<file path="config.mk">
export PLATFORM = ihp-sg13g2
export DESIGN_NAME = regfile_mp_flat
export DESIGN_NICKNAME = d
export VERILOG_FILES = /design/src/rtl/regfile_pkg.sv /design/src/rtl/regfile_mp_if.sv /design/src/rtl/regfile_rd_port.sv /design/src/rtl/regfile_mp.sv /design/src/flat_wrapper.sv
export SDC_FILE = /design/constraint.sdc
export NUM_CORES = 2
export LEC_CHECK = 0
export ABC_CLOCK_PERIOD_IN_PS = 4750
export BUFFER_PORTS_ARGS = -buffer_cell sg13g2_buf_4
export CAP_MARGIN = 15
export CORE_MARGIN = 30
export CORE_UTILIZATION = 52
export CTS_CLUSTER_SIZE = 4
export DETAILED_ROUTE_END_ITERATION = 10
export GPL_TIMING_DRIVEN = 0
export PLACE_DENSITY = 0.7
export SYNTH_ARGS = -nofsm -noshare
export SYNTH_HDL_FRONTEND = slang
export SYNTH_HIERARCHICAL = 1
export SYNTH_SLANG_ARGS = --single-unit
export TNS_END_PERCENT = 1
</file>
<file path="constraint.sdc">
create_clock -name clk -period 4.75 [get_ports clk]
set_clock_uncertainty 0.1 [all_clocks]
set_input_delay 0.2375 -clock clk [delete_from_list [all_inputs] [get_ports clk]]
set_output_delay 0.2375 -clock clk [all_outputs]
set_load 0.02 [all_outputs]
</file>
<file path="src/rtl/regfile_pkg.sv">
// Shared types and helpers for the multi-port register file.
// Holds the FSM state encoding, the zero-register address and the address-width helper.
package regfile_pkg;

  typedef enum logic [0:0] {
    RF_CLEAR = 1'b0,
    RF_RUN   = 1'b1
  } rf_state_e;

  localparam int RF_ZERO_ADDR = 0;

  function automatic int rf_addr_w(input int depth);
    return (depth > 1) ? $clog2(depth) : 1;
  endfunction

endpackage

</file>
<file path="src/rtl/regfile_mp_if.sv">
// Bus bundle for regfile_mp. The master is the ID stage, and the slave is the register file.
// Handshake: ready is high only in RUN. A write or alloc is accepted on an edge where ready=1 and clr_req=0.
// At any other edge it is dropped, and there is no backpressure beyond that.
interface regfile_mp_if
  import regfile_pkg::*;
#(
  parameter int WIDTH  = 32,
  parameter int DEPTH  = 32,
  parameter int NUM_RD = 2,
  parameter int NUM_WR = 2
) ();
  localparam int AW = rf_addr_w(DEPTH);

  logic                    clr_req;
  logic                    ready;
  logic [NUM_RD-1:0]       re;
  logic [NUM_RD*AW-1:0]    raddr;
  logic [NUM_RD*WIDTH-1:0] rdata;
  logic [NUM_RD-1:0]       rbusy;
  logic [NUM_WR-1:0]       we;
  logic [NUM_WR*AW-1:0]    waddr;
  logic [NUM_WR*WIDTH-1:0] wdata;
  logic                    alloc_en;
  logic [AW-1:0]           alloc_addr;

  modport master (
    output clr_req, re, raddr, we, waddr, wdata, alloc_en, alloc_addr,
    input  ready, rdata, rbusy
  );

  modport slave (
    input  clr_req, re, raddr, we, waddr, wdata, alloc_en, alloc_addr,
    output ready, rdata, rbusy
  );
endinterface

</file>
<file path="src/rtl/regfile_rd_port.sv">
// A single read port of the register file.
// It applies the enable, zero-register and write-bypass priority to the array value and busy bit.
module regfile_rd_port
  import regfile_pkg::*;
#(
  parameter int WIDTH    = 32,
  parameter int AW       = 5,
  parameter int NUM_WR   = 2,
  parameter int ZERO_REG = 1
) (
  input  logic                    run,
  input  logic                    re,
  input  logic [AW-1:0]           raddr,
  input  logic [WIDTH-1:0]        reg_data,
  input  logic                    reg_busy,
  input  logic [NUM_WR-1:0]       we,
  input  logic [NUM_WR*AW-1:0]    waddr,
  input  logic [NUM_WR*WIDTH-1:0] wdata,
  output logic [WIDTH-1:0]        rdata,
  output logic                    rbusy
);
  logic             hit;
  logic [WIDTH-1:0] byp_data;

  always_comb begin
    rdata    = '0;
    rbusy    = 1'b0;
    hit      = 1'b0;
    byp_data = '0;
    if (run && re && !(ZERO_REG != 0 && raddr == AW'(RF_ZERO_ADDR))) begin
      // Later ports overwrite earlier matches, so the highest-numbered writer wins.
      for (int w = 0; w < NUM_WR; w++) begin
        if (we[w] && waddr[w*AW +: AW] == raddr) begin
          hit      = 1'b1;
          byp_data = wdata[w*WIDTH +: WIDTH];
        end
      end
      rdata = hit ? byp_data : reg_data;
      rbusy = hit ? 1'b0 : reg_busy;
    end
  end
endmodule

</file>
<file path="src/rtl/regfile_mp.sv">
// GeMIPS ID-stage register file with parametrised read and write ports.
// It provides write bypass, a busy scoreboard and a one-entry-per-cycle clear sweep.
module regfile_mp
  import regfile_pkg::*;
#(
  parameter int WIDTH    = 32,
  parameter int DEPTH    = 32,
  parameter int NUM_RD   = 2,
  parameter int NUM_WR   = 2,
  parameter int ZERO_REG = 1
) (
  input  logic        clk,
  input  logic        rst,
  regfile_mp_if.slave bus,
  output rf_state_e   dbg_state
);
  localparam int AW = rf_addr_w(DEPTH);

  rf_state_e        state_q, state_d;
  logic [AW-1:0]    clr_idx_q;
  logic [WIDTH-1:0] regs [DEPTH];
  logic [DEPTH-1:0] busy_q;
  logic             run;
  logic             accept;

  assign run       = (state_q == RF_RUN);
  assign accept    = run && !bus.clr_req;
  assign bus.ready = run;
  assign dbg_state = state_q;

  always_comb begin
    state_d = state_q;
    case (state_q)
      RF_CLEAR: if (clr_idx_q == AW'(DEPTH - 1)) state_d = RF_RUN;
      RF_RUN:   if (bus.clr_req) state_d = RF_CLEAR;
      default:  state_d = RF_CLEAR;
    endcase
  end

  always_ff @(posedge clk) begin
    if (!rst) begin
      state_q   <= RF_CLEAR;
      clr_idx_q <= '0;
    end else begin
      state_q <= state_d;
      if (!run) clr_idx_q <= clr_idx_q + 1'b1;
      else if (bus.clr_req) clr_idx_q <= '0;
    end
  end

  // The array has no reset, and it reaches zero only through the sweep.
  always_ff @(posedge clk) begin
    if (rst) begin
      if (!run) begin
        regs[clr_idx_q] <= '0;
      end else if (accept) begin
        for (int w = 0; w < NUM_WR; w++) begin
          if (bus.we[w] && !(ZERO_REG != 0 && bus.waddr[w*AW +: AW] == AW'(RF_ZERO_ADDR)))
            regs[bus.waddr[w*AW +: AW]] <= bus.wdata[w*WIDTH +: WIDTH];
        end
      end
    end
  end

  // The alloc is assigned after the commits, so a same-edge alloc leaves the register busy.
  always_ff @(posedge clk) begin
    if (!rst || (run && bus.clr_req)) begin
      busy_q <= '0;
    end else if (run) begin
      for (int w = 0; w < NUM_WR; w++) begin
        if (bus.we[w]) busy_q[bus.waddr[w*AW +: AW]] <= 1'b0;
      end
      if (bus.alloc_en && !(ZERO_REG != 0 && bus.alloc_addr == AW'(RF_ZERO_ADDR)))
        busy_q[bus.alloc_addr] <= 1'b1;
    end
  end

  for (genvar p = 0; p < NUM_RD; p++) begin : g_rd
    logic [AW-1:0] ra;
    assign ra = bus.raddr[p*AW +: AW];

    regfile_rd_port #(
      .WIDTH    (WIDTH),
      .AW       (AW),
      .NUM_WR   (NUM_WR),
      .ZERO_REG (ZERO_REG)
    ) u_rd (
      .run      (run),
      .re       (bus.re[p]),
      .raddr    (ra),
      .reg_data (regs[ra]),
      .reg_busy (busy_q[ra]),
      .we       (bus.we),
      .waddr    (bus.waddr),
      .wdata    (bus.wdata),
      .rdata    (bus.rdata[p*WIDTH +: WIDTH]),
      .rbusy    (bus.rbusy[p])
    );
  end
endmodule
</file>
<file path="src/flat_wrapper.sv">
// flat-port wrapper written by rule: the top's interface ports become plain ports
module regfile_mp_flat import regfile_pkg::*;
#(
  parameter int WIDTH    = 32,
  parameter int DEPTH    = 32,
  parameter int NUM_RD   = 2,
  parameter int NUM_WR   = 2,
  parameter int ZERO_REG = 1
)
  (clk, rst, dbg_state, bus_clr_req, bus_re, bus_raddr, bus_we, bus_waddr, bus_wdata, bus_alloc_en, bus_alloc_addr, bus_ready, bus_rdata, bus_rbusy);
  regfile_mp_if #(.WIDTH(WIDTH), .DEPTH(DEPTH), .NUM_RD(NUM_RD), .NUM_WR(NUM_WR)) bus_i ();
  input  logic clk;
  input  logic rst;
  output rf_state_e dbg_state;
  input wire logic [$bits(bus_i.clr_req)-1:0] bus_clr_req;
  input wire logic [$bits(bus_i.re)-1:0] bus_re;
  input wire logic [$bits(bus_i.raddr)-1:0] bus_raddr;
  input wire logic [$bits(bus_i.we)-1:0] bus_we;
  input wire logic [$bits(bus_i.waddr)-1:0] bus_waddr;
  input wire logic [$bits(bus_i.wdata)-1:0] bus_wdata;
  input wire logic [$bits(bus_i.alloc_en)-1:0] bus_alloc_en;
  input wire logic [$bits(bus_i.alloc_addr)-1:0] bus_alloc_addr;
  output wire logic [$bits(bus_i.ready)-1:0] bus_ready;
  output wire logic [$bits(bus_i.rdata)-1:0] bus_rdata;
  output wire logic [$bits(bus_i.rbusy)-1:0] bus_rbusy;
  assign bus_i.clr_req = bus_clr_req;
  assign bus_i.re = bus_re;
  assign bus_i.raddr = bus_raddr;
  assign bus_i.we = bus_we;
  assign bus_i.waddr = bus_waddr;
  assign bus_i.wdata = bus_wdata;
  assign bus_i.alloc_en = bus_alloc_en;
  assign bus_i.alloc_addr = bus_alloc_addr;
  assign bus_ready = bus_i.ready;
  assign bus_rdata = bus_i.rdata;
  assign bus_rbusy = bus_i.rbusy;
  regfile_mp #(.WIDTH(WIDTH), .DEPTH(DEPTH), .NUM_RD(NUM_RD), .NUM_WR(NUM_WR), .ZERO_REG(ZERO_REG)) u_core (.clk(clk), .rst(rst), .bus(bus_i), .dbg_state(dbg_state));
endmodule
</file>
==> out/qor.yml <==
outcome: "finished, violations left"
violations: "fanout limit"
gr-total-overflow: 0
hp-class: "input port to flop"
avgSynthCellArea_sq_um: 21.0
hold_violations: 0
fmaxAchievable_mhz: 215
gp_congestion: 0.646
fin_area_sq_mm: 0.165
tightest_slew_ps: 1660
setup_slack_ps: 96.8
clk_latency_ps: 460
wl_per_cell_microns: 70.0
peakVddDrop_mv: 7.77
required_ps: 4410
powerDensity_mw_per_mm2: 183
cts_buffer_depth: 4
relSlewSlack_pct: 33.6
layout_commonest_cell: "mux2_1"
power.leakage_nw: 6890
rsz0062_at_grt: "false"
drive_gt1_share_pct: 13.2
cts_root_buf: "buf_16"
cts_resized: 0
cts_setup_buffers: 0
cts_buffers: 347
postPlaceCellArea_sq_mm: 0.147
dieArea_sq_mm: 0.318
cts_sinks: 1062
cts_tree: "built"
port_buffers: 158
fin_setup_tns_ps: 0
fp.dieW_microns: 564
path_class: "input port to output port"
pin_count: 165
cts_hold_buf: 61
seq_area_frac_synth_pct: 39.4
route.vias.total: 73600
stdcell_count: 8653
drcViolationCount: 0
ant_nets: 0
crit_path_end_kind: "output port"
htreeDepth: 6
dp_hpwl_microns: 489000
post-place-cells: 8210
drv_fanout: 1
period_needed_ps: 4650
antenna_found_initial: 9
ys_types: 38
fin_util_pct: 65.3
core-area_sq_mm: 0.253
worstSetupStartpointType: "input port"
hold_ws_ps: 112
synth.largest_area_cell: "dfrbpq_1"
row_count: 133
wirelength_microns: 606000
yosysWarningCount: 6
netlist_instances: 6305
die_height_microns: 564
yosysTopAreaCellShare_pct: 39.4
power_mw: 30.2
netlist_area_sq_mm: 0.132
first_global_vias: 65500
grt_usage_pct: 23.6
firstDrtPassIters: 8
maxCapViolCount: 0
grt_pass1_wl_microns: 769000
nWellTaps: 0
setup_viol_count_final: 0
ys.flop_type: "dfrbpq_1"
areaGrowthSynthToFinish_pct: 25.1
pre_cts_slack_ps: 361
grt_max_degree: 17
crit_fanout: 8
ys_top_cells_by_area: "dfrbpq_1 39%, mux2_1 18%, mux4_1 17%"
clkTransAtPathRegs_ps: 20
r2r_slack_ps: 920
slew_violations: 0
start_util_pct: 52.2
final_cell_mix: "1306 x mux2_1, 1062 x dfrbpq_1, 1062 x tiehi"
ys_ff_latch: 1062
drt_iter0_markers: 12200
fin_nets: 8717
fin_crit_sh_pct: 98.0
viasPerCell: 8.51
cp.arrival_ps: 4320
-- power by group --
| part | internal, mW | switching, mW | total, mW |
|---|---|---|---|
| logic | 0.871 | 1.24 | 2.11 |
| registers | 12.2 | 0.0365 | 12.2 |
| clock network | 11.5 | 4.33 | 15.8 |
-- worst max-delay path: stages --
cell and delay, ps:
buf_4 110, buf_2 150, buf_2 290, buf_1 750
buf_2 330, buf_1 740, mux4_1 430, o21ai_1 90
a221oi_1 550, inv_1 110, nor4_1 290, buf_4 200
-- kinds of logic (layout without fill, tap and decap cells) --
group	after synthesis	count (layout)	share of synthesized area, %
compound gates	1069	1069	8.37
xor+xnor	24	24	0.264
buf+inv	1056	2339	8.95
flops	1062	1062	39.4
mux	1899	1899	35.0
other cells	1	1066	0.00549
simple gates	1194	1194	7.99
-- Yosys cell counts (all sizes together) (22+ instances only) --
| cell | count |
|---|---|
| nand3b | 22 |
| nor3 | 44 |
| buf | 914 |
| a221oi | 129 |
| a21oi | 282 |
| nor2b | 117 |
| dfrbpq | 1062 |
| o21ai | 294 |
| mux2 | 1306 |
| and2 | 48 |
| nand3 | 145 |
| inv | 142 |
| and3 | 72 |
| nand2b | 198 |
| nand2 | 351 |
| mux4 | 593 |
| a22oi | 361 |
| nor2 | 157 |
-- flip-flops by register name, summed over array words and instances (netlist names) --
| name | count |
|---|---|
| u_core/bus.ready | 1 |
| u_core/regs | 1024 |
| u_core/busy_q | 32 |
| u_core/clr_idx_q | 5 |
-- layout make-up --
class	instances	area, sq um
fillers	11400	87900
clock inverters	1	7.26
plain buffers	914	11000
repair buffers	905	8270
multi-input cells	4186	68300
clock buffers	377	17100
diodes	4	21.8
inverters	142	775
flip-flops and latches	1062	52000
tie cells	1062	7710
-- final timing paths --
path | from | end | depth (start not counted)
max | bus_raddr[0] | bus_rbusy[0] | 12
min reg2reg | u_core/regs[0][24]$_DFFE_PP_ | u_core/regs[0][24]$_DFFE_PP_ | 1
min | bus_alloc_addr[0] | u_core/busy_q[16]$_SDFFE_PP0P_ | 5
max reg2reg | u_core/bus.ready$_SDFF_PN0_ | u_core/regs[27][22]$_DFFE_PP_ | 16
-- routing by layer --
metal   routed length (microns)  vias up  global-route usage (%)  share of wire, %
Metal1                        -    28600                       -                 -
Metal3                   253000     8818                    37.1                42
Metal5                    25100        -                    2.07               4.1
Metal4                   122000     1655                    10.7                20
Metal2                   205000    34500                    46.0                34
Note: power is estimated with default switching activity, not from simulation.
